## config.mk

```make
export PLATFORM = asap7
export DESIGN_NAME = counter_cmd_seq
export DESIGN_NICKNAME = d
export VERILOG_FILES = /design/src/rtl/counter_pkg.sv /design/src/rtl/counter_cmd_fifo.sv /design/src/rtl/counter_cmd_seq.sv
export SDC_FILE = /design/constraint.sdc
export NUM_CORES = 1
export LEC_CHECK = 0
export BUFFER_PORTS_ARGS = -buffer_cell BUFx2_ASAP7_75t_R
export CAP_MARGIN = 20
export CORE_UTILIZATION = 35
export CORNER = TC
export CTS_CLUSTER_DIAMETER = 15
export CTS_CLUSTER_SIZE = 30
export DETAILED_ROUTE_END_ITERATION = 8
export PLACE_DENSITY = 0.53
export SETUP_SLACK_MARGIN = 5.0
export SLEW_MARGIN = 0
export SYNTH_ARGS = -nofsm -noshare
export SYNTH_HDL_FRONTEND = slang
export SYNTH_SLANG_ARGS = --single-unit
```

## constraint.sdc

```tcl
# times in ps, capacitances in fF
create_clock -name clk -period 300 [get_ports clk]
set_input_delay 15 -clock clk [delete_from_list [all_inputs] [get_ports clk]]
set_output_delay 15 -clock clk [all_outputs]
set_load 5 [all_outputs]
```

## src/rtl/counter_pkg.sv

```systemverilog
// Shared encodings and defaults for the counter command sequencer.
// Op and state codes are plain 2-bit constants so they match legacy drivers.
package counter_pkg;

   localparam int DEF_WIDTH = 4;
   localparam int DEF_DEPTH = 4;

   localparam logic [1:0] OP_NOP  = 2'b00;
   localparam logic [1:0] OP_UP   = 2'b01;
   localparam logic [1:0] OP_DOWN = 2'b10;
   localparam logic [1:0] OP_LOAD = 2'b11;

   localparam logic [1:0] S_IDLE = 2'd0;
   localparam logic [1:0] S_LOAD = 2'd1;
   localparam logic [1:0] S_STEP = 2'd2;
   localparam logic [1:0] S_DONE = 2'd3;

   function automatic logic is_step_op(input logic [1:0] op);
      return (op == OP_UP) || (op == OP_DOWN);
   endfunction

endpackage

```

## src/rtl/counter_cmd_fifo.sv

```systemverilog
// Small synchronous command FIFO; the head entry is readable combinationally
// so the sequencer can pop it in the same cycle it first sees it.
module counter_cmd_fifo #(
   parameter int W     = 6,
   parameter int DEPTH = 4
) (
   input  logic         clk,
   input  logic         rst_n,
   input  logic         push,
   input  logic         pop,
   input  logic [W-1:0] din,
   output logic [W-1:0] dout,
   output logic         full,
   output logic         empty
);

   localparam int AW = $clog2(DEPTH);

   logic [W-1:0] r_mem [DEPTH];
   logic [AW:0]  r_wptr;
   logic [AW:0]  r_rptr;
   logic         w_do_push;
   logic         w_do_pop;

   assign w_do_push = push && !full;
   assign w_do_pop  = pop && !empty;

   always_ff @(posedge clk) begin
      if (w_do_push) begin
         r_mem[r_wptr[AW-1:0]] <= din;
      end
   end

   // Pointers carry one extra wrap bit to tell full from empty.
   always_ff @(posedge clk or negedge rst_n) begin
      if (!rst_n) begin
         r_wptr <= '0;
         r_rptr <= '0;
      end else begin
         if (w_do_push) r_wptr <= r_wptr + (AW+1)'(1);
         if (w_do_pop)  r_rptr <= r_rptr + (AW+1)'(1);
      end
   end

   assign empty = (r_wptr == r_rptr);
   assign full  = (r_wptr[AW] != r_rptr[AW]) && (r_wptr[AW-1:0] == r_rptr[AW-1:0]);
   assign dout  = r_mem[r_rptr[AW-1:0]];

endmodule

```

## src/rtl/counter_cmd_seq.sv

```systemverilog
// Command sequencer driving an up/down counter that clears itself whenever
// it sees no strobe; idle cycles therefore reload the current count.
module counter_cmd_seq
   import counter_pkg::*;
#(
   parameter int WIDTH = DEF_WIDTH,
   parameter int DEPTH = DEF_DEPTH
) (
   input  logic             clk,
   input  logic             rst_n,
   input  logic             cmd_valid,
   output logic             cmd_ready,
   input  logic [1:0]       cmd_op,
   input  logic [WIDTH-1:0] cmd_arg,
   input  logic [WIDTH-1:0] cnt_count,
   input  logic             cnt_high,
   input  logic             cnt_low,
   output logic             cnt_load,
   output logic             cnt_up,
   output logic             cnt_down,
   output logic [WIDTH-1:0] cnt_in,
   output logic             busy,
   output logic             done,
   output logic             sat
);

   logic [1:0]       r_state;
   logic [1:0]       r_op;
   logic [WIDTH-1:0] r_rem;
   logic             r_sat;
   logic             r_init;

   logic             w_push;
   logic             w_pop;
   logic             w_full;
   logic             w_empty;
   logic [WIDTH+1:0] w_head;
   logic [1:0]       w_head_op;
   logic [WIDTH-1:0] w_head_arg;
   logic             w_sat_hit;

   assign cmd_ready  = !w_full && r_init;
   assign w_push     = cmd_valid && cmd_ready;
   assign w_pop      = r_init && (r_state == S_IDLE) && !w_empty;
   assign w_head_op  = w_head[WIDTH+1:WIDTH];
   assign w_head_arg = w_head[WIDTH-1:0];
   assign busy       = (r_state != S_IDLE) || !w_empty;

   counter_cmd_fifo #(
      .W     (WIDTH + 2),
      .DEPTH (DEPTH)
   ) u_fifo (
      .clk   (clk),
      .rst_n (rst_n),
      .push  (w_push),
      .pop   (w_pop),
      .din   ({cmd_op, cmd_arg}),
      .dout  (w_head),
      .full  (w_full),
      .empty (w_empty)
   );

   // Checked against live counter feedback so a step can never wrap the count.
   always_comb begin
      w_sat_hit = 1'b0;
      if (r_op == OP_UP) begin
         w_sat_hit = cnt_high || (cnt_count == {WIDTH{1'b1}});
      end else if (r_op == OP_DOWN) begin
         w_sat_hit = cnt_low || (cnt_count == '0);
      end
   end

   always_ff @(posedge clk or negedge rst_n) begin
      if (!rst_n) begin
         r_state <= S_IDLE;
         r_op    <= OP_NOP;
         r_rem   <= '0;
         r_sat   <= 1'b0;
         r_init  <= 1'b0;
      end else begin
         r_init <= 1'b1;
         if (r_init) begin
            case (r_state)
               S_IDLE: begin
                  if (!w_empty) begin
                     r_op  <= w_head_op;
                     r_rem <= w_head_arg;
                     r_sat <= 1'b0;
                     if (w_head_op == OP_LOAD) begin
                        r_state <= S_LOAD;
                     end else if (is_step_op(w_head_op) && (w_head_arg != '0)) begin
                        r_state <= S_STEP;
                     end else begin
                        r_state <= S_DONE;
                     end
                  end
               end
               S_LOAD: r_state <= S_DONE;
               S_STEP: begin
                  if (w_sat_hit) begin
                     r_sat   <= 1'b1;
                     r_state <= S_DONE;
                  end else begin
                     r_rem <= r_rem - WIDTH'(1);
                     if (r_rem == WIDTH'(1)) r_state <= S_DONE;
                  end
               end
               default: r_state <= S_IDLE;
            endcase
         end
      end
   end

   always_comb begin
      cnt_load = 1'b0;
      cnt_up   = 1'b0;
      cnt_down = 1'b0;
      cnt_in   = '0;
      done     = 1'b0;
      sat      = 1'b0;
      if (r_init) begin
         case (r_state)
            S_LOAD: begin
               cnt_load = 1'b1;
               cnt_in   = r_rem;
            end
            S_STEP: begin
               if (w_sat_hit) begin
                  cnt_load = 1'b1;
                  cnt_in   = cnt_count;
               end else if (r_op == OP_UP) begin
                  cnt_up = 1'b1;
               end else begin
                  cnt_down = 1'b1;
               end
            end
            S_DONE: begin
               cnt_load = 1'b1;
               cnt_in   = cnt_count;
               done     = 1'b1;
               sat      = r_sat;
            end
            default: begin
               cnt_load = 1'b1;
               cnt_in   = cnt_count;
            end
         endcase
      end
   end

endmodule

```

## asap7_excerpts/config.mk

```make
# From asap7/config.mk (excerpt)
# A value set with ?= is a default, which the design's own settings replace.
export DONT_USE_CELLS          = *x1p*_ASAP7* *xp*_ASAP7*
export DONT_USE_CELLS          += SDF* ICG*
export IO_PLACER_H             ?= M4
export IO_PLACER_V             ?= M5
export MIN_ROUTING_LAYER       ?= M2
export MIN_CLK_ROUTING_LAYER   ?= M4
export MAX_ROUTING_LAYER       ?= M7
```

## asap7_excerpts/tech.lef

```lef
# From asap7/lef/asap7_tech_1x_201209.lef (excerpt)
LAYER M1
  TYPE ROUTING ;
  DIRECTION VERTICAL ;
  PITCH 0.036 ;
  WIDTH 0.018 ;
END M1
LAYER M2
  TYPE ROUTING ;
  DIRECTION HORIZONTAL ;
  WIDTH 0.018 ;
  PITCH 0.045 0.036 ;
END M2
LAYER M3
  TYPE ROUTING ;
  DIRECTION VERTICAL ;
  PITCH 0.036 ;
  WIDTH 0.018 ;
END M3
LAYER M4
  TYPE ROUTING ;
  DIRECTION HORIZONTAL ;
  PITCH 0.048 ;
  WIDTH 0.024 ;
END M4
LAYER M5
  TYPE ROUTING ;
  DIRECTION VERTICAL ;
  PITCH 0.048 ;
  WIDTH 0.024 ;
END M5
LAYER M6
  TYPE ROUTING ;
  DIRECTION HORIZONTAL ;
  PITCH 0.064 ;
  WIDTH 0.032 ;
END M6
LAYER M7
  TYPE ROUTING ;
  DIRECTION VERTICAL ;
  PITCH 0.064 ;
  WIDTH 0.032 ;
  TYPE ROUTING ;
  DIRECTION VERTICAL ;
END M7
# From asap7/lef/asap7sc7p5t_28_R_1x_220121a.lef (excerpt)
SITE asap7sc7p5t
  CLASS CORE ;
  SIZE 0.054 BY 0.270 ;
END asap7sc7p5t
```

## asap7_excerpts/setRC.tcl

```tcl
# From asap7/setRC.tcl (excerpt)
# Resistance in kohm and capacitance in fF, per um of wire. Final timing uses extracted values instead.
set_layer_rc -layer M2 -resistance 4.62311E-02 -capacitance 1.84542E-01
set_layer_rc -layer M3 -resistance 3.63251E-02 -capacitance 1.53955E-01
set_layer_rc -layer M4 -resistance 2.03083E-02 -capacitance 1.89434E-01
set_layer_rc -layer M5 -resistance 1.93005E-02 -capacitance 1.71593E-01
set_layer_rc -layer M6 -resistance 1.18619E-02 -capacitance 1.76146E-01
set_layer_rc -layer M7 -resistance 1.25311E-02 -capacitance 1.47030E-01
set_wire_rc -signal -resistance 3.23151E-02 -capacitance 1.73323E-01
set_wire_rc -clock -resistance 5.13971E-02 -capacitance 1.44549E-01
```

## asap7_excerpts/cells.lib

```liberty
/* Parts of the Liberty data used for synthesis and timing (excerpt, values as in the source). It
   holds, for a selection of cell families, the type with the most instances after synthesis (run
   1). Some cells of the worst setup path after layout (run 1) are included. Some of that path's
   arcs have their delay table, with only the index points near the path's slews and loads. Where
   several tables fit an arc's edges, the slowest sets its delay; tables that set no delay on this
   path are left out. Further tables are examples, with their first few index points only. Units and
   nominal conditions, the same in each file, are given once. Everything else is left out. */
/* asap7/lib/NLDM/asap7sc7p5t_INVBUF_RVT_TT_nldm_220122.lib.gz */
library (asap7sc7p5t_INVBUF_RVT_TT_nldm_211120) {
  delay_model : table_lookup;
  capacitive_load_unit (1,ff);
  leakage_power_unit : "1pW";
  time_unit : "1ps";
  voltage_unit : "1V";
  nom_temperature : 25;
  nom_voltage : 0.7;
  operating_conditions (PVT_0P7V_25C) {
    process : 1;
    temperature : 25;
    voltage : 0.7;
  }
  lu_table_template (delay_template_7x7_x1) {
    variable_1 : input_net_transition;
    variable_2 : total_output_net_capacitance;
  }
  cell (BUFx6f_ASAP7_75t_R) {
    area : 0.1458;
    pin (Y) {
      direction : output;
      function : "A";
      timing () {
        related_pin : "A";
        timing_sense : positive_unate;
        timing_type : combinational;
        cell_fall (delay_template_7x7_x1) {
          index_1 ("5, 10");
          index_2 ("2.88, 5.76");
          values ( \
            "15.8558, 18.1043", \
            "17.6858, 19.9362" \
          );
        }
      }
    }
    pin (A) {
      direction : input;
      capacitance : 1.20287;
    }
  }
  cell (INVx1_ASAP7_75t_R) {
    area : 0.04374;
    leakage_power () {
      value : 51.1588;
    }
    pin (Y) {
      direction : output;
      function : "!A";
    }
    pin (A) {
      direction : input;
      capacitance : 0.619928;
    }
  }
}
/* asap7/lib/NLDM/asap7sc7p5t_OA_RVT_TT_nldm_211120.lib.gz */
library (asap7sc7p5t_OA_RVT_TT_nldm_211120) {
  lu_table_template (delay_template_7x7_x1) {
    variable_1 : input_net_transition;
    variable_2 : total_output_net_capacitance;
  }
  power_lut_template (power_template_7x7_x1) {
    variable_1 : input_transition_time;
    variable_2 : total_output_net_capacitance;
  }
  cell (OA211x2_ASAP7_75t_R) {
    area : 0.11664;
    pin (Y) {
      direction : output;
      function : "(A1 * B * C) + (A2 * B * C)";
      timing () {
        related_pin : "B";
        timing_sense : positive_unate;
        timing_type : combinational;
        when : "(A1 * A2 * C)";
        cell_fall (delay_template_7x7_x1) {
          index_1 ("20, 40");
          index_2 ("1.44, 2.88");
          values ( \
            "40.1358, 44.159", \
            "47.7278, 51.6978" \
          );
        }
      }
    }
    pin (A1) {
      direction : input;
      capacitance : 0.488092;
    }
    pin (A2) {
      direction : input;
      capacitance : 0.516908;
    }
    pin (B) {
      direction : input;
      capacitance : 0.393812;
    }
    pin (C) {
      direction : input;
      capacitance : 0.404454;
    }
  }
  cell (OA21x2_ASAP7_75t_R) {
    area : 0.10206;
    leakage_power () {
      value : 177.822;
    }
    pin (Y) {
      direction : output;
      function : "(A1 * B) + (A2 * B)";
      internal_power () {
        related_pin : "B";
        when : "(!A1 * A2)";
        rise_power (power_template_7x7_x1) {
          index_1 ("5, 10");
          index_2 ("1.44, 2.88, 5.76");
          values ( \
            "0.171632, 0.179926, 0.188341", \
            "0.167973, 0.176017, 0.184647" \
          );
        }
      }
    }
    pin (A1) {
      direction : input;
      capacitance : 0.554684;
    }
    pin (A2) {
      direction : input;
      capacitance : 0.584891;
    }
    pin (B) {
      direction : input;
      capacitance : 0.572654;
    }
  }
}
/* asap7/lib/NLDM/asap7sc7p5t_SEQ_RVT_TT_nldm_220123.lib */
library (asap7sc7p5t_SEQ_RVT_TT_nldm_220123) {
  lu_table_template (delay_template_7x7) {
    variable_1 : input_net_transition;
    variable_2 : total_output_net_capacitance;
  }
  power_lut_template (passive_power_template_7x1) {
    variable_1 : input_transition_time;
  }
  cell (DFFASRHQNx1_ASAP7_75t_R) {
    area : 0.37908;
    pin (QN) {
      direction : output;
      function : "IQN";
      timing () {
        related_pin : "CLK";
        timing_sense : non_unate;
        timing_type : rising_edge;
        cell_fall (delay_template_7x7) {
          index_1 ("20, 40, 80");
          index_2 ("0.72, 1.44, 2.88");
          values ( \
            "57.3852, 63.2169, 72.3062", \
            "63.0432, 68.8819, 77.9739", \
            "71.2421, 77.1001, 86.1947" \
          );
        }
      }
    }
    pin (CLK) {
      direction : input;
      capacitance : 0.462899;
    }
    pin (D) {
      direction : input;
      capacitance : 0.561679;
    }
    pin (RESETN) {
      direction : input;
      capacitance : 0.73979;
    }
    pin (SETN) {
      direction : input;
      capacitance : 1.07945;
    }
    ff (IQN,IQNN) {
      clear : "!SETN";
      clocked_on : "CLK";
      next_state : "!D";
      preset : "!RESETN";
    }
  }
  cell (DFFHQNx1_ASAP7_75t_R) {
    area : 0.2916;
    leakage_power () {
      value : 229.737;
    }
    pin (QN) {
      direction : output;
      function : "IQN";
    }
    pin (CLK) {
      direction : input;
      capacitance : 0.474736;
      internal_power () {
        when : "(!D * !QN)";
        fall_power (passive_power_template_7x1) {
          index_1 ("5, 10, 20");
          values ( \
            "0.573837, 0.570405, 0.564506" \
          );
        }
      }
    }
    pin (D) {
      direction : input;
      capacitance : 0.558822;
    }
    ff (IQN,IQNN) {
      clocked_on : "CLK";
      next_state : "!D";
    }
  }
}
/* asap7/lib/NLDM/asap7sc7p5t_SIMPLE_RVT_TT_nldm_211120.lib.gz */
library (asap7sc7p5t_SIMPLE_RVT_TT_nldm_211120) {
  lu_table_template (delay_template_7x7_x1) {
    variable_1 : input_net_transition;
    variable_2 : total_output_net_capacitance;
  }
  cell (AND2x2_ASAP7_75t_R) {
    area : 0.08748;
    pin (Y) {
      direction : output;
      function : "(A * B)";
      timing () {
        related_pin : "A";
        timing_sense : positive_unate;
        timing_type : combinational;
        cell_fall (delay_template_7x7_x1) {
          index_1 ("20, 40");
          index_2 ("1.44, 2.88, 5.76");
          values ( \
            "25.4196, 28.5315, 33.8085", \
            "32.0602, 35.2617, 40.5906" \
          );
        }
      }
    }
    pin (A) {
      direction : input;
      capacitance : 0.483326;
    }
    pin (B) {
      direction : input;
      capacitance : 0.526322;
    }
  }
  cell (NAND2x1_ASAP7_75t_R) {
    area : 0.08748;
    leakage_power () {
      value : 91.2355;
    }
    pin (Y) {
      direction : output;
      function : "(!A) + (!B)";
    }
    pin (A) {
      direction : input;
      capacitance : 0.990183;
    }
    pin (B) {
      direction : input;
      capacitance : 0.990331;
    }
  }
}
```

* Word level (Yosys, flattened, before mapping)
Memories as Yosys holds them, arrays and structs flattened.
Cells that the tools add are included.
** Cells by class
- $add $sub $neg :: 3
- Div/mod/pow operators :: 0
- Eq/ne operators :: 17
- Shift-type cells :: 0
- Reductions and logical operators :: 23
- Bitwise operators :: 1
- Magnitude comparators :: 0
- Mux-type cells :: 34
- $mul :: 0
** Operators with widths (number)
- $mux W1 :: 22
- $mux W4 :: 4
- $pmux W4 S2 :: 2
- $eq A2 B2 Y1 const B :: 5
- $logic_and A1 B1 Y1 :: 8
- $mux W2 :: 4
- $reduce_and A4 Y1 :: 2
- $add A3 B1 Y3 const B :: 2
- $eq A2 B1 Y1 const B :: 3
- $ne A2 B2 Y1 const B :: 3
- $pmux W2 S3 :: 1
- $reduce_and A3 Y1 :: 2
- $eq A4 B1 Y1 const B :: 1
- $eq A4 B4 Y1 const B :: 1
- $logic_not A4 Y1 :: 1
- $logic_or A1 B1 Y1 :: 4
- $reduce_bool A2 Y1 :: 2
- $reduce_bool A4 Y1 :: 1
- $sub A4 B1 Y4 const B :: 1
- $eq A3 B3 Y1 :: 1
- $ne A3 B3 Y1 const B :: 1
- $eq A2 B2 Y1 :: 1
- $logic_not A1 Y1 :: 2
- $logic_not A2 Y1 :: 1
- 3 further kinds :: 3
** Word-level totals
- Input port bits :: 15
- Bits in registers :: 16
- ROM bits :: 0
- RAM bits :: 24
- Output and inout port bits :: 11
- Bits in latches :: 0
- Memories kept :: 1
** Memory list
- u_fifo.r_mem :: words 4, width 6, rd ports 1, clocked after memory_dff 0, write ports 1, line counter_cmd_fifo.sv:19 : logic [W-1:0] r_mem [DEPTH];

* Logic depth before layout (Yosys ltp)
Gate-level depths: netlist (run 1).
- Depth after elaboration :: 8
- Mapped depth :: 9
- Depth with buffers taken out :: 6

* Hierarchy
From an unflattened synthesis (run 1), not the netlist that was laid out.
** Second synthesis, totals
- Cells, all modules :: 274
- Area total of the unflattened synthesis :: 35.007 µm²
** Modules (own cells, without submodules)
- counter_cmd_fifo :: area an instance 22.891 µm², sequential area each 9.273 µm², cells each 176, times used 1
- counter_cmd_seq :: area an instance 12.116 µm², sequential area each 3.791 µm², cells each 98, times used 1

* Worst setup path after synthesis (run 1)
No wires, ideal clock.
- Path kind :: register -> register
- Start point :: reg u_fifo.r_wptr[1]
- End point :: mem u_fifo.r_mem[0][1]
- Setup time :: 17.5 ps
- Setup slack :: 4.1 ps
- Arrival :: 278.4 ps
- Stages on the path, launching flop included :: 9
- Cell sequence :: DFFASRHQNx1 -> XOR2x1 -> OA31x2 -> AND3x1 -> BUFx6f -> NAND2x2 -> BUFx12f -> NAND2x1 -> OA21x2
** Between the ends
- Longest elaborated chain between the ends :: 8
** RTL lines
- from (decl) :: line counter_cmd_fifo.sv:20 : logic [AW:0] r_wptr;
- from (signal assigned) :: line counter_cmd_fifo.sv:40 : if (w_do_push) r_wptr <= r_wptr + (AW+1)'(1);
- $eq A2 B2 Y1 :: line counter_cmd_fifo.sv:46 : assign full = (r_wptr[AW] != r_rptr[AW]) && (r_wptr[AW-1:0] == r_rptr[AW-1:0]);
- $logic_and A1 B1 Y1 :: line counter_cmd_fifo.sv:46
- $logic_not A1 Y1 :: line counter_cmd_seq.sv:42 : assign cmd_ready = !w_full && r_init;
- $logic_and A1 B1 Y1 :: line counter_cmd_seq.sv:42
- net cmd_ready :: line counter_cmd_seq.sv:12 : output logic cmd_ready,
- $logic_and A1 B1 Y1 :: line counter_cmd_seq.sv:43 : assign w_push = cmd_valid && cmd_ready;
- $logic_and A1 B1 Y1 :: line counter_cmd_fifo.sv:25 : assign w_do_push = push && !full;
- $mux W1 :: line counter_cmd_fifo.sv:29 : if (w_do_push) begin
- $mux W1 (not written as such) :: line counter_cmd_fifo.sv:30 : r_mem[r_wptr[AW-1:0]] <= din;
- to (decl) :: line counter_cmd_fifo.sv:19
The timed path passes the listed nets, and every way through them passes these cells.

* Final worst setup path (run 1)
- Start point :: reg r_op[1]
- End point :: out cnt_in[1]
** Between the ends
- Longest elaborated chain between the ends :: 6
** RTL lines
- from (decl) :: line counter_cmd_seq.sv:28 : logic [1:0] r_op;
- from (signal assigned) :: line counter_cmd_seq.sv:86 : r_op <= w_head_op;
- $eq A2 B2 Y1 :: line counter_cmd_seq.sv:68 : end else if (r_op == OP_DOWN) begin
- $mux W1 :: line counter_cmd_seq.sv:68
- $mux W1 * :: line counter_cmd_seq.sv:66 : if (r_op == OP_UP) begin
- $mux W4 * :: line counter_cmd_seq.sv:128 : if (w_sat_hit) begin
- $pmux W4 S2 * :: line counter_cmd_seq.sv:122 : case (r_state)
- $mux W4 * :: line counter_cmd_seq.sv:121 : if (r_init) begin
- to (decl) :: line counter_cmd_seq.sv:21 : output logic [WIDTH-1:0] cnt_in,
Mark *: on every way between the ends. The rest lies on a longest branch, timed or not.

* Cells and area after synthesis (run 1), for the excerpt's cell types
** Cells by type
- NAND2x1 :: number 43, area of all instances 3.762 µm²
- OA21x2 :: number 38, area of all instances 3.878 µm²
- INVx1 :: number 26, area of all instances 1.137 µm²
- DFFHQNx1 :: number 24, area of all instances 6.998 µm²
- DFFASRHQNx1 :: number 16, area of all instances 6.065 µm²
- AND2x2 :: number 14, area of all instances 1.225 µm²
- OA211x2 :: number 10, area of all instances 1.166 µm²
- BUFx6f :: number 2, area of all instances 0.292 µm²
- other types (24) :: number 79, area of all instances 9.054 µm²
- total :: number 252, area of all instances 33.578 µm²

* Cell delays on the worst setup path of the routed design (run 1)
With extracted wires. A load is pins plus wire; the timer also models wire resistance, so a delay can differ from the table's value at that load.
** Start of the path
- Path kind :: register -> output
- Clock arrival at the launching flip-flop :: 53.3 ps
** Arcs
- DFFASRHQNx1 :: timing arc CLK to QN, edge in and out rise to fall, input wire delay 0.0 ps, input transition 36.2 ps, fanout 3, load capacitance 2.76 fF, arc delay 75.9 ps, output arrival 129.2 ps
- OA211x2 :: timing arc B to Y, edge in and out fall to fall, input wire delay 0.4 ps, input transition 37.8 ps, fanout 2, load capacitance 1.76 fF, arc delay 47.8 ps, output arrival 177.4 ps
- AOI211x1 :: timing arc C to Y, edge in and out fall to rise, input wire delay 0.1 ps, input transition 16.6 ps, fanout 3, load capacitance 1.98 fF, arc delay 22.8 ps, output arrival 200.3 ps
- BUFx3 :: timing arc A to Y, edge in and out rise to rise, input wire delay 0.1 ps, input transition 35.3 ps, fanout 5, load capacitance 5.07 fF, arc delay 29.8 ps, output arrival 230.2 ps
- OAI22x1 :: timing arc B1 to Y, edge in and out rise to fall, input wire delay 0.7 ps, input transition 20.3 ps, fanout 1, load capacitance 0.51 fF, arc delay 12.4 ps, output arrival 243.3 ps
- AND2x2 :: timing arc A to Y, edge in and out fall to fall, input wire delay 0.0 ps, input transition 21.0 ps, fanout 1, load capacitance 1.23 fF, arc delay 25.3 ps, output arrival 268.6 ps
- BUFx6f :: timing arc A to Y, edge in and out fall to fall, input wire delay 0.1 ps, input transition 9.3 ps, fanout 1, load capacitance 5.15 fF, arc delay 19.0 ps, output arrival 287.6 ps
** End of the path
- Arrival :: 288.2 ps
- Required time :: 285.0 ps
- Setup slack :: -3.2 ps

==> impl_metrics.env, run 1 <==
export IMPL_cts_tree="built"
export IMPL_synth_area_leader_cell="DFFHQNx1"
export IMPL_worst_pin_slew_ps=72.3
export IMPL_p_sw_share_pct=38.2
export IMPL_hold_class="input port to asynchronous set/reset pin"
export IMPL_grt_pass1_vias=2230
export IMPL_status="finished, violations left"
export IMPL_die_area_um2=139
export IMPL_p_sw_mw=0.404
export IMPL_drc=0
export IMPL_r2r_end="u_fifo.r_mem[2][5]$_DFFE_PP_"
export IMPL_clock_latency_ps=54
export IMPL_r2r_start="u_fifo.r_rptr[2]$_DFFE_PN0P_"
export IMPL_num_vias=2288
export IMPL_ys_warn_count=1
export IMPL_globalplace_congestion=0.539
export IMPL_crit_path_end_kind="output port"
export IMPL_critPathMaxFanout=5
export IMPL_grt_overflow_total=0
export IMPL_power_share_sequential_pct=32.7
export IMPL_fin_skew_ps=5.16
export IMPL_synth_flop_cell="DFFHQNx1"
export IMPL_fmax_mhz=3300
export IMPL_fin_nets=343
export IMPL_die_h_um=11.8
export IMPL_wl_per_cell_um=1.51
export IMPL_synth_most_common_cell="NAND2x1"
export IMPL_synthTopCellsByCount="NAND2x1 (43), OA21x2 (38), INVx1 (26)"
export IMPL_layout_drive_gt1_share_pct=45.6
export IMPL_rsz0062_at_grt="true"
export IMPL_dpl_hpwl_um=467
export IMPL_io_buffers=25
export IMPL_start_kind="flop"
export IMPL_first_iter_violations=38
export IMPL_grt_max_degree=27
export IMPL_finalInstanceArea_um2=41.3
export IMPL_hold_ws_ps=6.17
export IMPL_htreeDepth=2
export IMPL_critPathKind="flop to output port"
export IMPL_grt_pass1_wl_mm=1.02
export IMPL_critPathArrivalTime_ps=288
export IMPL_via_per_inst=5.73
export IMPL_antenna_cells=0
export IMPL_leakagePower_nw=31.6
export IMPL_setup_slack_ps=-3.18
export IMPL_clk_path_buf_depth=2
export IMPL_final_max_slew_viol_count=0
export IMPL_area_growth_pct=23.1
export IMPL_irDropWorstVdd_v=0.00510
export IMPL_violations="negative setup slack"
export IMPL_yosysSeqAreaShare_pct=38.9
export IMPL_clkPwrFrac_pct=7.9
export IMPL_postRouteAntennaNets=0
export IMPL_powerDensity_nw_per_um2=25600
export IMPL_p_comb_share_pct=59.4
export IMPL_synth_area_um2=33.6
export IMPL_async_flop_share_pct=40.0
export IMPL_ctsRootBufferMaster="BUFx2"
export IMPL_maxCapViolCount=0
export IMPL_reg2regPathDepth=7
export IMPL_ys_seq_elements=40
export IMPL_r2r_slack_ps=15
export IMPL_synthTopCellsByArea="DFFHQNx1 (21%), DFFASRHQNx1 (18%), OA21x2 (12%)"
export IMPL_post_route_min_period_ps=303
export IMPL_wirelength_um=604
export IMPL_slew_headroom_pct=77.4
export IMPL_internal_power_mw=0.654
export IMPL_dr_pass1_iters=2
export IMPL_required_ps=285
export IMPL_avgSynthCellArea_um2=0.133
export IMPL_cts_buffers=5
export IMPL_dpl_cell_area_um2=38.3
export IMPL_core_um2=91.9
export IMPL_grt_total_usage_pct=5.64
export IMPL_hold_violations=0
export IMPL_io_pins=26
export IMPL_initial_core_util_pct=36.6
export IMPL_synth_top_area_share_pct=20.8
export IMPL_final_setup_viol_count=4
export IMPL_clk_pin_slew_ps=38
export IMPL_synth_cell_types=32
export IMPL_rows=35
export IMPL_period_share_pct=101
export IMPL_synthCells=252
export IMPL_die_w_um=11.8
export IMPL_clock_sinks=40
stage by stage:
step                cells  util [%]  power, mW  setup TNS (ps)  setup WS, ps
global placement      366      41.7      0.947               0          20.8
global route          399      45.0       1.10           -65.1         -16.2
CTS                   397      44.7       1.06           -20.3         -5.73
floorplan             268         -      0.867               0          4.13
finish                399      45.0       1.06           -9.74         -3.18
detailed placement    366      41.7      0.948               0          19.7
state kept, by name, summed over array words and instances (netlist names):
name / flops
u_fifo.r_mem: 24
r_rem: 4
u_fifo.r_rptr: 3
u_fifo.r_wptr: 3
r_op: 2
r_state: 2
r_init: 1
r_sat: 1
worst max-delay path by stage:
stage / from / to / slack [ps] / cells past startpoint
2_1_floorplan: u_fifo.r_wptr[1]$_DFFE_PN0P_ / u_fifo.r_mem[0][1]$_DFFE_PP_ / 4 / 8
3_3_place_gp: u_fifo.r_rptr[0]$_DFFE_PN0P_ / r_state[0]$_DFFE_PN0P_ / 21 / 7
3_5_place_dp: u_fifo.r_rptr[0]$_DFFE_PN0P_ / r_state[0]$_DFFE_PN0P_ / 20 / 7
4_1_cts: r_op[1]$_DFFE_PN0P_ / cnt_in[1] / -6 / 6
5_1_grt: r_op[1]$_DFFE_PN0P_ / cnt_in[1] / -16 / 6
6_report: r_op[1]$_DFFE_PN0P_ / cnt_in[1] / -3 / 6
logic make-up after synthesis:
kind of cell    Yosys count  share of synthesized area [%]
simple gates             83                           22.5
compound gates           79                           26.0
flops                    40                           38.9
buf+inv                  38                           7.08
xor+xnor                 11                           5.34
other cells               1                          0.130
power groups by stage:
| stage | combinational [mW] | clock, mW | sequential (mW) |
|---|---|---|---|
| 4_1_cts | 0.624 | 0.0851 | 0.347 |
| 3_5_place_dp | 0.592 | 0 | 0.357 |
| 5_1_grt | 0.661 | 0.0894 | 0.351 |
| 2_1_floorplan | 0.516 | 0 | 0.351 |
| 6_report | 0.629 | 0.0837 | 0.345 |
| 3_3_place_gp | 0.590 | 0 | 0.357 |
cells in the final DEF, fill, tap and decap left out, drive strengths merged:
master     count
NOR2           3
TIEHI         17
OAI21          2
AO21          15
OAI22          5
AOI21          5
XNOR2          6
NOR3           1
DFFHQN        24
XOR2           5
AOI211         1
DFFASRHQN     16
AOI221         1
NAND2         44
AND4           2
INV           27
BUF           72
NAND3          1
OR4            5
OR2            2
OR3            6
AND2          14
OA211         10
AND3           5
OA31           1
OA21          38
AO31           1
critical path, stage by stage (launching register included):
cell and delay [ps]:
DFFASRHQNx1 76, OA211x2 48, AOI211x1 23, BUFx3 30
OAI22x1 12, AND2x2 25, BUFx6f 19
repair_timing:
| action | 4_1_cts | 5_1_grt |
|---|---|---|
| endpoints found under the hold margin | 42 | 0 |
| hold buffers | 18 | 0 |
| setup endpoints to repair | 7 | 9 |
| gates resized for setup | 14 | 4 |
| pin swaps | 6 | 1 |
| setup buffers | 5 | 2 |
final cells by class:
type / instances / area, µm²
Fill cell: 522 / 50.5
Multi-Input combinational cell: 173 / 18.2
Clock inverter: 1 / 0.0729
Tap cell: 70 / 2.04
Sequential cell: 40 / 13.1
Clock buffer: 7 / 0.598
Timing Repair Buffer: 65 / 5.50
Inverter: 26 / 1.14
Tie cell: 17 / 0.744
metal layers:
metal	part of all wire, %	wire (µm)	track usage (%)	up-vias
M3	49	298	11.7	62
M5	2.0	12	1.29	0
M4	5.3	32	1.60	13
M7	0	0	0	-
M2	43	261	12.8	1239
M6	0	0	0	0
M1	-	-	-	974
Power figures use the tool's default switching activity.
==> run 2, diff against run 1 <==
--- a/config.mk
+++ b/config.mk
@@ -5,6 +5,7 @@
 export SDC_FILE = /design/constraint.sdc
 export NUM_CORES = 1
 export LEC_CHECK = 0
+export ABC_AREA = 1
 export BUFFER_PORTS_ARGS = -buffer_cell BUFx2_ASAP7_75t_R
 export CAP_MARGIN = 20
 export CORE_UTILIZATION = 35
@@ -13,6 +14,7 @@
 export CTS_CLUSTER_SIZE = 30
 export DETAILED_ROUTE_END_ITERATION = 8
 export PLACE_DENSITY = 0.53
+export REMOVE_ABC_BUFFERS = 1
 export SETUP_SLACK_MARGIN = 5.0
 export SLEW_MARGIN = 0
 export SYNTH_ARGS = -nofsm -noshare
==> run 2 against run 1 <==
The flow now finishes without violations. Maximum frequency up 1.7%. Clock skew rose by 1.3 ps. Power increased by 1.8%. Sequential cell count unchanged. Combinational power rose by 5.9%. Largest power group unchanged. Highest routed layer unchanged.
==> impl_metrics.env, run 2 <==
export IMPL_postRouteAntennaNets=0
export IMPL_wirelength_um=665
export IMPL_async_flop_share_pct=40.0
export IMPL_ys_seq_elements=40
export IMPL_largest_reg_flops=24
export IMPL_synthTopCellsByArea="DFFHQNx1 (19%), DFFASRHQNx1 (16%), NAND2x1 (12%)"
export IMPL_instances_no_fill=437
export IMPL_routed_wl_m3_um=317
export IMPL_grt_total_usage_pct=5.63
export IMPL_synth_top_area_share_pct=18.8
export IMPL_ctsRootBufferMaster="BUFx2"
export IMPL_mostFrequentLayoutCell="NAND2x1"
export IMPL_area_growth_pct=17.6
export IMPL_worstPathCellList="INVx1 -> NOR2x1 -> OAI21x1 -> NAND3x1 -> INVx2 -> NOR2x2 -> NAND2x1 -> AOI21x1 -> BUFx3"
export IMPL_cts_buffers=5
export IMPL_critPathMaxFanout=4
export IMPL_globalplace_congestion=0.523
export IMPL_core_um2=102
export IMPL_synth_cell_types=26
export IMPL_hold_class="input port to flop"
export IMPL_clk_pin_slew_ps=40
export IMPL_htreeDepth=2
export IMPL_dr_pass1_iters=3
export IMPL_die_area_um2=152
export IMPL_rows=37
export IMPL_yosysSeqAreaShare_pct=35.1
export IMPL_grt_max_degree=17
export IMPL_synth_most_common_cell="NAND2x1"
export IMPL_synthCells=296
export IMPL_io_buffers=25
export IMPL_setup_slack_ps=1.95
export IMPL_synth_area_leader_cell="DFFHQNx1"
export IMPL_synth_flop_cell="DFFHQNx1"
export IMPL_num_vias=2568
export IMPL_grt_overflow_total=0
export IMPL_clk_path_buf_depth=2
export IMPL_critPathMaxStageDelay_ps=69
export IMPL_critPathArrivalTime_ps=283
export IMPL_drc=0
export IMPL_synthTopCellsByCount="NAND2x1 (52), INVx1 (39), OAI21x1 (34)"
export IMPL_layout_drive_gt1_share_pct=26.2
export IMPL_via_per_inst=5.88
export IMPL_irDropWorstVdd_v=0.00537
export IMPL_finalPower_mw=1.08
export IMPL_hold_violations=0
export IMPL_first_iter_violations=34
export IMPL_period_share_pct=99.4
export IMPL_grt_pass1_vias=2498
export IMPL_critPathKind="flop to output port"
export IMPL_ys_warn_count=1
export IMPL_final_setup_viol_count=0
export IMPL_avgSynthCellArea_um2=0.126
export IMPL_antenna_cells=0
export IMPL_status="finished, final reports clean"
export IMPL_fin_nets=377
export IMPL_post_route_min_period_ps=298
export IMPL_fin_skew_ps=6.44
export IMPL_powerDensity_nw_per_um2=24600
export IMPL_wl_m4_um=42
export IMPL_synth_area_um2=37.3
export IMPL_required_ps=285
export IMPL_cts_tree="built"
export IMPL_initial_core_util_pct=36.4
export IMPL_leakagePower_nw=31.2
export IMPL_fmax_mhz=3360
export IMPL_die_w_um=12.3
export IMPL_die_h_um=12.3
export IMPL_dp_cells=415
export IMPL_start_kind="flop"
export IMPL_crit_path_end_kind="output port"
export IMPL_wl_m2_um=285
export IMPL_clock_latency_ps=55
export IMPL_top_layer_used="M5"
export IMPL_slew_headroom_pct=76.7
export IMPL_cp_slowest_cell="DFFASRHQNx1"
export IMPL_pre_cts_ws_ps=19.8
export IMPL_io_pins=26
export IMPL_grt_pass1_wl_mm=1.11
export IMPL_dpl_hpwl_um=532
export IMPL_worst_pin_slew_ps=74.5
export IMPL_clock_sinks=40
export IMPL_wl_per_cell_um=1.52
export IMPL_maxCapViolCount=0
export IMPL_final_cell_mix="NAND2x1 (52), INVx1 (37), OAI21x1 (34)"
export IMPL_final_max_slew_viol_count=0
export IMPL_rsz0062_at_grt="true"
## run 2: cell count changes after synthesis, sizes merged, moves of 11 or more
cell / previous run / this run
INV: 26 / 40
OAI21: 2 / 34
AOI21: 5 / 23
NOR2: 3 / 26
OA21: 38 / 7
NAND2: 44 / 55
## run 2: where the power goes
part           switching (mW)  internal (mW)  leakage [nW]
sequential             0.0489          0.286          8.31
combinational           0.393          0.273          22.4
clock                  0.0533         0.0231         0.563
total                   0.495          0.582          31.2
## run 2: path summary, 6_finish.rpt
path / from / end / slack [ps] / cells past startpoint
hold / removal: cmd_op[1] / u_fifo.r_mem[3][5]$_DFFE_PP_ / 3 / 4
setup / recovery: r_op[0]$_DFFE_PN0P_ / cnt_in[0] / 2 / 9
min in group asynchronous: rst_n / r_state[1]$_DFFE_PN0P_ / 10 / 4
setup reg to reg: u_fifo.r_rptr[0]$_DFFE_PN0P_ / u_fifo.r_mem[2][1]$_DFFE_PP_ / 20 / 9
hold reg to reg: r_sat$_DFFE_PN0P_ / r_sat$_DFFE_PN0P_ / 58 / 1
max in group asynchronous: rst_n / u_fifo.r_wptr[2]$_DFFE_PN0P_ / 264 / 4
## run 2: routing by layer
metal	vias to the layer above	track usage, %
M7	-	0
M6	0	0
M5	0	1.42
M4	24	1.30
M3	107	11.1
M2	1379	13.6
M1	1058	-
## run 2: what timing repair did
action	CTS	global route
setup buffers	3	2
endpoints found under the hold margin	34	0
gates resized for setup	9	2
pin swaps	4	1
endpoints found under the setup margin	6	10
hold buffers	9	0
## run 2: cells by family after synthesis
logic type	Yosys count	synth area share, %
DFF	40	35.1
xor gates and xnor gates	8	3.52
and+or+nand+nor	110	27.6
buffers and inverters	51	8.76
AOI/OAI and AO/OA	86	24.9
other	1	0.117
## run 2: critical path, delay by kind of cell, from the launching register on
family,cells,cell delay (ps)
AO/OA/AOI/OAI,2,28
buffers and inverters,3,57
AND/OR/NAND/NOR,4,73
flip-flops,1,69
## run 2: metrics by stage
| step | cell area (µm²) | hold slack [ps] | utilization, % | TNS, ps |
|---|---|---|---|---|
| after global placement | 41.9 | 26.2 | 40.9 | 0 |
| after global routing | 43.8 | 2.13 | 42.8 | -53.8 |
| after detailed placement | 41.9 | 25.4 | 40.9 | 0 |
| after CTS | 43.6 | 2.43 | 42.6 | -10.5 |
| after floorplan | 36.5 | -6.16 | - | -1893 |
| final | 43.8 | 3.18 | 42.8 | 0 |
## run 2: final cells by class
cell class | count | area [µm²]
inverter | 40 | 1.82
tap | 74 | 2.16
clock buffer | 6 | 0.437
tie | 17 | 0.744
fill | 559 | 58.7
multi-input combinational | 204 | 21.0
sequential | 40 | 13.1
clock inverter | 2 | 0.146
timing repair buffer | 54 | 4.45
